### config.mk
export PLATFORM = ihp-sg13g2
export DESIGN_NAME = nrzi_rx_deserializer
export DESIGN_NICKNAME = d
export VERILOG_FILES = /design/src/rtl/nrzi_pkg.sv /design/src/rtl/nrzi_bit_decoder.sv /design/src/rtl/nrzi_rx_deserializer.sv
export SDC_FILE = /design/constraint.sdc
export NUM_CORES = 1
export LEC_CHECK = 0
export BUFFER_PORTS_ARGS = -buffer_cell sg13g2_buf_4
export CAP_MARGIN = 30
export CORE_MARGIN = 25
export CORE_UTILIZATION = 55
export DETAILED_ROUTE_END_ITERATION = 12
export PLACE_DENSITY = 0.79
export SKIP_LAST_GASP = 1
export SLEW_MARGIN = 20
export SYNTH_ARGS = -nofsm -noshare
export SYNTH_HDL_FRONTEND = slang
export SYNTH_SLANG_ARGS = --single-unit
### constraint.sdc
create_clock -name clk -period 1.3 [get_ports clk]
set_clock_uncertainty 0.2 [all_clocks]
set_input_delay 0.195 -clock clk [delete_from_list [all_inputs] [get_ports clk]]
set_output_delay 0.195 -clock clk [all_outputs]
set_load 0.01 [all_outputs]
### src/rtl/nrzi_pkg.sv
// -----------------------------------------------------------------------------
// nrzi_pkg
// Shared definitions for the NRZI line path.
// The receive deserializer and the line encoder both use this package.
//   rx_state_t       : bit-stuffing state of the receiver
//   NRZI_STUFF_LEN   : decoded 1s after which one stuffed 0 follows
//   NRZI_IDLE_LEVEL  : line level at reset and at frame restart
//   nrzi_decode()    : one NRZI sample -> data bit (level held = 1)
// -----------------------------------------------------------------------------
package nrzi_pkg;

    typedef enum logic [0:0] {
        ST_DATA  = 1'b0,
        ST_STUFF = 1'b1
    } rx_state_t;

    localparam int   NRZI_STUFF_LEN  = 6;
    localparam logic NRZI_IDLE_LEVEL = 1'b1;

    // A held level carries a 1 and a toggled level carries a 0.
    function automatic logic nrzi_decode(input logic level, input logic prev_level);
        return (level == prev_level);
    endfunction

endpackage

### src/rtl/nrzi_bit_decoder.sv
// -----------------------------------------------------------------------------
// nrzi_bit_decoder
// Stores the previous line level and turns each line sample into a data bit.
//   clk          in  rising-edge clock
//   areset_n     in  asynchronous active-low reset
//   i_line_in    in  sampled NRZI line level
//   i_line_valid in  i_line_in holds a new sample this cycle
//   i_sync_clr   in  frame restart; forces the level back to IDLE_LEVEL
//   o_bit        out decoded bit (combinational)
//   o_bit_valid  out o_bit is meaningful this cycle (combinational)
// -----------------------------------------------------------------------------
module nrzi_bit_decoder
    import nrzi_pkg::*;
#(
    parameter logic IDLE_LEVEL = NRZI_IDLE_LEVEL
) (
    input  logic clk,
    input  logic areset_n,
    input  logic i_line_in,
    input  logic i_line_valid,
    input  logic i_sync_clr,
    output logic o_bit,
    output logic o_bit_valid
);

    logic r_prev_level;

    // Previous-level register; a frame restart takes priority over a sample.
    always_ff @(posedge clk or negedge areset_n) begin
        if (!areset_n) begin
            r_prev_level <= IDLE_LEVEL;
        end else if (i_sync_clr) begin
            r_prev_level <= IDLE_LEVEL;
        end else if (i_line_valid) begin
            r_prev_level <= i_line_in;
        end else begin
            r_prev_level <= r_prev_level;
        end
    end

    // A sample that arrives together with sync_clr is not decoded.
    assign o_bit       = nrzi_decode(i_line_in, r_prev_level);
    assign o_bit_valid = i_line_valid & ~i_sync_clr;

endmodule

### src/rtl/nrzi_rx_deserializer.sv
// -----------------------------------------------------------------------------
// nrzi_rx_deserializer
// Decodes an NRZI line, removes stuffed zeros and assembles LSB-first words.
// The words are presented on a valid/ready interface.
//   clk        in  rising-edge clock
//   areset_n   in  asynchronous active-low reset
//   line_in    in  sampled NRZI line level
//   line_valid in  line_in holds a new sample this cycle
//   sync_clr   in  synchronous frame restart (output register untouched)
//   data_out   out assembled word, LSB received first
//   data_valid out data_out holds an unconsumed word
//   data_ready in  downstream accepts the word this cycle
//   stuff_err  out one-cycle pulse: a 1 arrived where a stuffed 0 was due
//   overrun    out one-cycle pulse: a word was dropped because the output was full
// -----------------------------------------------------------------------------
module nrzi_rx_deserializer
    import nrzi_pkg::*;
#(
    parameter int   DATA_W     = 8,
    parameter int   STUFF_LEN  = NRZI_STUFF_LEN,
    parameter logic IDLE_LEVEL = NRZI_IDLE_LEVEL
) (
    input  logic              clk,
    input  logic              areset_n,
    input  logic              line_in,
    input  logic              line_valid,
    input  logic              sync_clr,
    output logic [DATA_W-1:0] data_out,
    output logic              data_valid,
    input  logic              data_ready,
    output logic              stuff_err,
    output logic              overrun
);

    localparam int CNT_W  = $clog2(DATA_W);
    localparam int ONES_W = $clog2(STUFF_LEN + 1);

    localparam logic [CNT_W-1:0]  LAST_BIT   = CNT_W'(DATA_W - 1);
    localparam logic [ONES_W-1:0] STUFF_ONES = ONES_W'(STUFF_LEN);

    rx_state_t         r_state;
    logic [ONES_W-1:0] r_ones_cnt;
    logic [CNT_W-1:0]  r_bit_cnt;
    logic [DATA_W-1:0] r_shreg;
    logic [DATA_W-1:0] r_data_out;
    logic              r_data_valid;
    logic              r_stuff_err;
    logic              r_overrun;

    logic              w_bit;
    logic              w_bit_valid;
    logic [DATA_W-1:0] w_word;
    logic [ONES_W-1:0] w_ones_inc;
    logic              w_word_done;
    logic              w_stuff_viol;

    nrzi_bit_decoder #(
        .IDLE_LEVEL (IDLE_LEVEL)
    ) u_bit_decoder (
        .clk          (clk),
        .areset_n     (areset_n),
        .i_line_in    (line_in),
        .i_line_valid (line_valid),
        .i_sync_clr   (sync_clr),
        .o_bit        (w_bit),
        .o_bit_valid  (w_bit_valid)
    );

    assign w_word     = {w_bit, r_shreg[DATA_W-1:1]};
    assign w_ones_inc = r_ones_cnt + ONES_W'(1);

    // Classifies the current decoded bit as word completion or stuff violation.
    always_comb begin
        w_word_done  = 1'b0;
        w_stuff_viol = 1'b0;
        if (w_bit_valid) begin
            case (r_state)
                ST_DATA:  w_word_done  = (r_bit_cnt == LAST_BIT);
                ST_STUFF: w_stuff_viol = w_bit;
                default: begin
                    w_word_done  = 1'b0;
                    w_stuff_viol = 1'b0;
                end
            endcase
        end else begin
            w_word_done  = 1'b0;
            w_stuff_viol = 1'b0;
        end
    end

    // Stuff FSM, shift register and counters.
    always_ff @(posedge clk or negedge areset_n) begin
        if (!areset_n) begin
            r_state    <= ST_DATA;
            r_ones_cnt <= '0;
            r_bit_cnt  <= '0;
            r_shreg    <= '0;
        end else if (sync_clr) begin
            r_state    <= ST_DATA;
            r_ones_cnt <= '0;
            r_bit_cnt  <= '0;
            r_shreg    <= '0;
        end else if (w_bit_valid) begin
            case (r_state)
                ST_DATA: begin
                    r_shreg   <= w_word;
                    r_bit_cnt <= w_word_done ? '0 : r_bit_cnt + CNT_W'(1);
                    // The run of ones carries across word boundaries.
                    if (w_bit) begin
                        if (w_ones_inc == STUFF_ONES) begin
                            r_state    <= ST_STUFF;
                            r_ones_cnt <= '0;
                        end else begin
                            r_ones_cnt <= w_ones_inc;
                        end
                    end else begin
                        r_ones_cnt <= '0;
                    end
                end
                ST_STUFF: begin
                    r_state <= ST_DATA;
                    // A 1 in the stuff slot drops the partial word.
                    if (w_bit) begin
                        r_ones_cnt <= '0;
                        r_bit_cnt  <= '0;
                        r_shreg    <= '0;
                    end
                end
                default: begin
                    r_state    <= ST_DATA;
                    r_ones_cnt <= '0;
                    r_bit_cnt  <= '0;
                    r_shreg    <= '0;
                end
            endcase
        end
    end

    // Output register, valid/ready handshake and the error pulses.
    always_ff @(posedge clk or negedge areset_n) begin
        if (!areset_n) begin
            r_data_out   <= '0;
            r_data_valid <= 1'b0;
            r_stuff_err  <= 1'b0;
            r_overrun    <= 1'b0;
        end else begin
            r_stuff_err <= w_stuff_viol;
            r_overrun   <= 1'b0;
            if (w_word_done) begin
                // The slot is free when empty or being drained this cycle.
                if (!r_data_valid || data_ready) begin
                    r_data_out   <= w_word;
                    r_data_valid <= 1'b1;
                end else begin
                    r_overrun <= 1'b1;
                end
            end else if (data_ready) begin
                r_data_valid <= 1'b0;
            end else begin
                r_data_valid <= r_data_valid;
            end
        end
    end

    assign data_out   = r_data_out;
    assign data_valid = r_data_valid;
    assign stuff_err  = r_stuff_err;
    assign overrun    = r_overrun;

endmodule
==> impl_metrics.toml, run 1 <==
[die]
num_io_pins = 17
start_util_pct = 57.2
rows = 16
n_tap_cell = 0
die_h_um = 112
core_sq_um = 3720
die_x_um = 112
die-area_sq_um = 12600

[clock_tree]
cts_max_path_buffers = 2
cts_tree = "done"
cts_root_buffer = "buf_2"
path_clk_slew_ns = 0.07
cts.sinks = 26
numCtsBuffers = 5
cts_htree_levels = 2
clk_latency_ns = 0.20

[logic_synthesis]
synth_comb_area_leader = "simple AND/OR/NAND/NOR gates"
synth_xor_area_share_pct = 1.37
synth_compound_area_share_pct = 9.30
synthCells = 101
synth_simple_gate_area_share_pct = 15.0
synth_area_leaders = "dfrbpq_1, mux2_1, buf_16"
yosysMostFrequentCell = "dfrbpq_1"
syn_nets = 107
avgSynthCellArea_sq_um = 21.1
synth_top_area_share_pct = 59.9
synthTopCellsByCount = "dfrbpq_1, o21ai_1, mux2_1, nand2_1, nand3_1"
synth-seq-cells = 26
yosys_warnings = 1
netlist_area_sq_um = 2130
seq_area_frac_synth_pct = 59.9
yosys_most_used_dff = "dfrbpq_1"
synth_top_area_cell = "dfrbpq_1"
yosysUniqueCellTypes = 23
synthMuxAreaShare_pct = 7.68

[timing]
rsz0062_at_grt = "no"
slew_headroom_pct = 90.7
final.setup.tns_ns = 0
setup_violations = 0
fmax_mhz = 801
post-route-period-util_pct = 96.0
hold_violations = 0
drv_fanout = 0
min_period_ns = 1.25
slew_viol_final = 0
tightest_slew_ns = 0.234

[power_and_ir_drop]
p_leak_uw = 0.0926
peakVddDrop_uv = 3130
power_density_nw_per_um2 = 570

[grt]
grt.total_usage_pct = 3.76
metal3_usage_pct = 6.00
grt_pass1_wl_um = 5050
antenna_found_initial = 0
grt_busiest_layer = "Metal2"
first_global_vias = 844
grt_use_metal2_pct = 9.46
use_metal4_pct = 0
grt-ovfl-total = 0
grt_max_degree = 9

[critical_path]
crit_fanout = 4
cp.required_ns = 1.18
critPathArrivalTime_ns = 1.13
endpoint_kind = "flop"
cp-start-kind = "primary input"
worstSetupPathType = "in2reg"

[routing]
wl_metal4_um = 133
firstDrtPassIters = 4
drt_wl_total_um = 3150
wl_per_cell_um = 23.1
wl_metal2_um = 1590
drc = 0
viasPerCell = 6.20
vias = 843
first_iter_violations = 60
ant_nets = 0
dr_wl_metal3_um = 1420

[worst_hold_path]
hold_class = "in2reg"

[flow_run]
maxCapViolations = 0

[placement]
gp_congestion = 0.515
port_buffers = 16
dp.final_hpwl_um = 2470

[final_layout]
synthToLayoutAreaGrowth_pct = 15.5
nets = 142
num_antenna_cells = 0
final_util_pct = 66.1
drive_gt1_share_pct = 19.9

[outcome]
status = "complete, no violations"
[kinds of logic (layout without fill, tap and decap cells)]
kind of cell | Yosys count | count (layout)
mux | 9 | 9
compound gates | 20 | 20
xor+xnor | 2 | 2
buf+inv | 8 | 43
flops | 26 | 26
simple gates | 36 | 36
[per-layer routing]
layer,part of all wire [%],vias up
Metal2,50,357
Metal1,-,445
Metal4,4.2,4
Metal3,45,37
Metal5,0.16,-
[layout make-up]
class | instances | area [sq um]
Clock inverter | 2 | 10.9
Sequential cell | 26 | 1270
Multi-Input combinational cell | 67 | 709
Fill cell | 180 | 1260
Timing Repair Buffer | 32 | 396
Clock buffer | 5 | 45.4
Inverter | 4 | 21.8
[power breakdown]
part           internal, uW  switching (uW)  total (uW)
combinational          32.5            39.1        71.6
sequential             1090            7.71        1100
clock                  81.9             152         234
total                  1200             199        1400
[stage by stage]
step                      worst slack, ns  hold slack [ns]  power (uW)  cells  cell area [sq um]
after floorplan                     0.154           0.0545        1150    101               2130
after global routing               0.0231          0.00523        1450    136               2460
after CTS                          0.0415           0.0165        1410    133               2410
after global placement             0.0581           0.0736        1180    123               2310
after detailed placement           0.0203           0.0830        1180    123               2310
final                              0.0517           0.0256        1400    136               2460
[flip-flops by register name, indices dropped and copies added (netlist names)]
| register | count |
|---|---|
| u_bit_decoder.r_prev_level | 1 |
| r_ones_cnt | 3 |
| data_valid | 1 |
| r_shreg | 7 |
| r_state | 1 |
| overrun | 1 |
| stuff_err | 1 |
| data_out | 8 |
| r_bit_cnt | 3 |
[timing repair]
action | CTS | global route
hold buffers | 3 | 0
setup endpoints to repair | 0 | 13
setup buffers | 0 | 3
endpoints found under the hold margin | 3 | 0
gates resized for setup | 0 | 0
[critical path, stage by stage]
cell           delay [ns]
buf_4                0.07
dlygate4sd3_1        0.37
o21ai_1              0.06
dlygate4sd3_1        0.39
nor2_1               0.06
[final timing paths]
check / start / endpoint / slack [ns] / cells after the start
worst min register to register: r_bit_cnt[2] / r_bit_cnt[2] / 0.10 / 1
min in group asynchronous: areset_n / r_ones_cnt[0] / 0.35 / 2
max in group asynchronous: areset_n / data_out[5] / 0.28 / 3
worst min-delay path: data_ready / overrun / 0.03 / 3
worst max-delay path: line_valid / u_bit_decoder.r_prev_level / 0.05 / 5
worst max register to register: u_bit_decoder.r_prev_level / r_ones_cnt[2] / 0.10 / 5
[cells in the final DEF (no fill, tap or decap), types with 2 or more instances in the layout]
| master | n |
|---|---|
| nand2_1 | 9 |
| buf_2 | 7 |
| dfrbpq_1 | 26 |
| nor2_1 | 6 |
| buf_1 | 10 |
| o21ai_1 | 10 |
| nor3_1 | 2 |
| nor2b_2 | 2 |
| a21oi_1 | 6 |
| nand3_1 | 9 |
| mux2_1 | 9 |
| inv_1 | 6 |
| a21o_1 | 3 |
| buf_4 | 16 |
| dlygate4sd3_1 | 3 |
| nand3b_1 | 2 |
| nor4_1 | 2 |
Note: power is estimated with default switching activity, not from simulation.
==> run 2, diff against run 1 <==
--- a/config.mk
+++ b/config.mk
@@ -7,7 +7,7 @@
 export LEC_CHECK = 0
 export BUFFER_PORTS_ARGS = -buffer_cell sg13g2_buf_4
 export CAP_MARGIN = 30
-export CORE_MARGIN = 25
+export CORE_MARGIN = 20
 export CORE_UTILIZATION = 55
 export DETAILED_ROUTE_END_ITERATION = 12
 export PLACE_DENSITY = 0.79
==> run 2 against run 1 <==
  * Global-route usage rose by 0.49 points
  * Fmax rose by 1.5%
  * Largest cell class unchanged
  * Clock-buffer cell count did not move
  * Power barely moved
==> impl_metrics.toml, run 2 (synthesized netlist as in run 1, its figures left out) <==
[outcome]
status = "complete, no violations"

[power_and_ir_drop]
p_leak_uw = 0.0828
switchingPower_uw = 200
netSwitchingFraction_pct = 14.3
pwr-share-seq_pct = 78.1
combPwrFrac_pct = 5.0
power_density_nw_per_um2 = 572
p_clk_share_pct = 16.9
p_int_uw = 1200
peakVddDrop_uv = 4680

[die]
start_util_pct = 60.6
die_x_um = 102
die-area_sq_um = 10400
rows = 15
core_sq_um = 3510
n_tap_cell = 0
die_h_um = 102
num_io_pins = 17

[critical_path]
worstSetupPathType = "in2reg"
crit_fanout = 8
critPathArrivalTime_ns = 1.11
cp-start-kind = "primary input"
cp.required_ns = 1.18
r2r_slack_ns = 0.09
endpoint_kind = "flop"

[timing]
setup_slack_ns = 0.0697
fmax_mhz = 813
hold_violations = 0
post-route-period-util_pct = 94.6
rsz0062_at_grt = "no"
slew_viol_final = 0
slew_headroom_pct = 91.1
min_period_ns = 1.23
drv_fanout = 0
timing.hold.ws_ns = 0.0125
tightest_slew_ns = 0.222
setup_violations = 0

[grt]
antenna_found_initial = 0
grt-ovfl-total = 0
first_global_vias = 806
grt_pass1_wl_um = 4900
grt_max_degree = 9
grt.total_usage_pct = 4.25

[placement]
port_buffers = 16
dp.final_hpwl_um = 2280
gp_congestion = 0.462
place_ws_ns = -0.00881

[routing]
vias = 814
wl_metal4_um = 75
ant_nets = 0
wl_metal2_um = 1590
firstDrtPassIters = 4
first_iter_violations = 56
wl_per_cell_um = 22.4
drt_wl_total_um = 3000
viasPerCell = 6.07
dr_wl_metal3_um = 1330
drc = 0

[clock_tree]
cts_max_path_buffers = 2
numCtsBuffers = 5
cts_htree_levels = 2
cts_root_buffer = "buf_2"
cts.sinks = 26
cts_tree = "done"
clk_latency_ns = 0.20
path_clk_slew_ns = 0.07

[final_layout]
largest_reg_flops = 8
num_antenna_cells = 0
nets = 140
final_util_pct = 69.8
drive_gt1_share_pct = 20.1
layout_common_cells = "dfrbpq_1, buf_4, o21ai_1"
mostFrequentLayoutCell = "dfrbpq_1"
synthToLayoutAreaGrowth_pct = 15.3

[flow_run]
maxCapViolations = 0

[worst_hold_path]
hold_class = "in2reg"
run 2: cell types whose count changed in the layout (fill, tap and decap cells not counted), sizes merged:
cell / previous run / this run
buf: 34 / 31
dlygate4sd3: 3 / 4
run 2: stage by stage:
step	TNS (ns)	power, uW	instances	cell area (sq um)
after floorplan	0	1150	101	2130
after global placement	0	1180	120	2290
after detailed placement	-0.0468	1180	120	2290
after CTS	0	1400	130	2390
after global routing	0	1440	134	2450
final	0	1400	134	2450
run 2: layout make-up:
class	instances	area [sq um]
flip-flops and latches	26	1270
fillers	156	1060
multi-input cells	67	709
repair buffers	30	390
clock buffers	5	45.4
inverters	4	21.8
clock inverters	2	10.9
run 2: worst max-delay path, stage by stage:
cell and delay, ns:
dlygate4sd3_1 0.35, buf_4 0.08, nand2b_1 0.09, nor2b_2 0.14, buf_8 0.10, mux2_1 0.15
run 2: power groups by stage:
stage                     registers (uW)  clock network [uW]  logic [uW]
final                               1090                 237        70.0
after global routing                1090                 270        76.8
after CTS                           1090                 241        66.8
after detailed placement            1120                   0        61.1
after global placement              1120                   0        59.7
after floorplan                     1120                   0        37.7
run 2: what timing repair did:
action	CTS	global route
endpoints found under the setup margin	0	15
hold endpoints to repair	5	1
gates resized for setup	0	0
setup buffers	0	3
hold buffers	3	1
run 2: final timing paths:
path,to,cells after the start,start
min,u_bit_decoder.r_prev_level,4,line_valid
max,data_out[2],6,data_ready
min in group asynchronous,r_ones_cnt[2],2,areset_n
min reg2reg,r_bit_cnt[2],1,r_bit_cnt[2]
max reg2reg,r_bit_cnt[1],5,u_bit_decoder.r_prev_level
max in group asynchronous,data_out[1],3,areset_n
run 2: metal layers:
layer   GRT usage [%]  up-vias  share of wire [%]
Metal3           6.46       16                 44
Metal5              0        -                  0
Metal2           11.2      362                 53
Metal1              -      436                  -
Metal4              0        0                2.5
==> run 3, diff against run 2 <==
--- a/config.mk
+++ b/config.mk
@@ -5,12 +5,12 @@
 export SDC_FILE = /design/constraint.sdc
 export NUM_CORES = 1
 export LEC_CHECK = 0
-export BUFFER_PORTS_ARGS = -buffer_cell sg13g2_buf_4
 export CAP_MARGIN = 30
 export CORE_MARGIN = 20
 export CORE_UTILIZATION = 55
 export DETAILED_ROUTE_END_ITERATION = 12
-export PLACE_DENSITY = 0.79
+export DONT_BUFFER_PORTS = 1
+export PLACE_DENSITY = 0.85
 export SKIP_LAST_GASP = 1
 export SLEW_MARGIN = 20
 export SYNTH_ARGS = -nofsm -noshare
==> run 3 against run 2 <==
  * The run now ends with negative hold slack unresolved
  * Fmax up 2.5%
  * Hold slack worse by 0.18 ns
  * Core utilization down 7.4 points
  * Sequential cell count unchanged
  * Critical path depth down 3
  * Register-to-register slack about the same
  * Power down 1.7%
  * Die area unchanged
  * Via count down 5.8%
  * Critical path type is now reg2reg
  * Highest routed layer unchanged
==> impl_metrics.toml, run 3 (synthesized netlist as in run 1, its figures left out) <==
[outcome]
status = "finished with violations"
violations = "negative hold slack"

[routing]
drc = 0
firstDrtPassIters = 4
viasPerCell = 6.79
vias = 767
first_iter_violations = 85
wl_per_cell_um = 27.0
ant_nets = 0
drt_wl_total_um = 3050

[die]
die_x_um = 102
rows = 15
n_tap_cell = 0
core_sq_um = 3510
die_h_um = 102
die-area_sq_um = 10400
num_io_pins = 17
start_util_pct = 60.6

[power_and_ir_drop]
netSwitchingFraction_pct = 13.4
p_leak_uw = 0.0960
p_int_uw = 1190
peakVddDrop_uv = 3130
combPwrFrac_pct = 3.3
switchingPower_uw = 184
power_density_nw_per_um2 = 629
pwr-share-seq_pct = 79.6
p_clk_share_pct = 17.2

[clock_tree]
cts_htree_levels = 2
cts_max_path_buffers = 2
path_clk_slew_ns = 0.08
ctsHoldBuffers = 6
numCtsBuffers = 5
cts.sinks = 26
cts_tree = "done"
cts_root_buffer = "buf_2"
clk_latency_ns = 0.20

[critical_path]
reg2reg_to = "stuff_err"
r2r_slack_ns = 0.1
cp_slowest_stage_delay_ns = 0.40
endpoint_kind = "flop"
crit_path_top_delay_cell = "dlygate4sd3_1"
cp.required_ns = 1.19
worstSetupPathType = "reg2reg"
reg2reg_from = "u_bit_decoder.r_prev_level"
crit_fanout = 3
cp-start-kind = "flop"
crit_chain = "xnor2_1, nor4_1, dlygate4sd3_1"
critPathArrivalTime_ns = 1.09
reg2reg_depth = 3

[timing]
post-route-period-util_pct = 92.3
timing.hold.ws_ns = -0.165
final.setup.tns_ns = 0
slew_headroom_pct = 89.0
rsz0062_at_grt = "no"
setup_violations = 0
slew_viol_final = 0
tightest_slew_ns = 0.276
fmax_mhz = 833
hold_violations = 39
min_period_ns = 1.20
drv_fanout = 0

[grt]
grt_pass1_wl_um = 4910
grt.total_usage_pct = 4.33
grt-ovfl-total = 0
first_global_vias = 759
grt_max_degree = 27
antenna_found_initial = 0

[flow_run]
maxCapViolations = 0

[final_layout]
nets = 119
largest_reg_flops = 8
num_antenna_cells = 0
drive_gt1_share_pct = 8.85
mostFrequentLayoutCell = "dfrbpq_1"
synthToLayoutAreaGrowth_pct = 2.99
layout_common_cells = "dfrbpq_1, o21ai_1, nand3_1, nand2_1, mux2_1"
finalInstanceArea_sq_um = 2190

[worst_hold_path]
hold_class = "in2reg"
hold_start = "sync_clr"
holdPathEnd = "r_bit_cnt[1]"
holdPathStages = 1

[placement]
dp.final_hpwl_um = 2240
place_area_sq_um = 2010
gp_congestion = 0.484
port_buffers = 0
run 3: layout make-up:
type / instances / area (sq um)
fillers: 167 / 1320
flip-flops and latches: 26 / 1270
multi-input cells: 67 / 709
repair buffers: 9 / 129
clock buffers: 5 / 45.4
inverters: 4 / 21.8
clock inverters: 2 / 10.9
run 3: repair_timing:
item                                    4_1_cts  5_1_grt
endpoints found under the setup margin        0       13
setup buffers                                 0        3
hold endpoints to repair                     43       37
gates resized for setup                       0        1
run 3: metal layers:
layer	vias up	track usage [%]	wire length (um)
Metal4	0	0.460	172
Metal1	393	-	-
Metal5	-	0	0
Metal3	29	6.12	1280
Metal2	345	11.5	1600
run 3: power groups by stage:
stage          Combinational, uW  Sequential, uW  Clock [uW]
2_1_floorplan               37.7            1120           0
3_5_place_dp                34.7            1120           0
6_report                    44.9            1100         236
3_3_place_gp                33.6            1120           0
4_1_cts                     42.4            1100         246
5_1_grt                     49.4            1090         266
run 3: worst max-delay path, delay by kind of cell, from the launching register on:
family	cells	cell delay, ns
XOR/XNOR	1	0.15
buffers and inverters	1	0.40
flip-flops	1	0.22
AND/OR/NAND/NOR	1	0.12
run 3: worst max-delay path by stage:
stage	from	endpoint	slack, ns
5_1_grt	u_bit_decoder.r_prev_level	r_bit_cnt[2]	0.01
3_5_place_dp	r_bit_cnt[2]	data_out[1]	0.02
2_1_floorplan	line_valid	data_out[7]	0.15
6_report	u_bit_decoder.r_prev_level	stuff_err	0.1
3_3_place_gp	line_valid	data_out[0]	0.09
4_1_cts	r_bit_cnt[2]	data_out[1]	0.004
run 3: through the flow:
step	power, uW	utilization [%]	instances	worst slack [ns]	hold WS (ns)
2_1_floorplan	1150	-	101	0.154	0.0545
3_5_place_dp	1150	57.3	98	0.0241	0.0579
5_1_grt	1410	62.4	113	0.0148	-0.186
6_report	1380	62.4	113	0.0996	-0.165
3_3_place_gp	1150	57.3	98	0.0872	0.0573
4_1_cts	1380	61.7	111	0.00363	-0.169
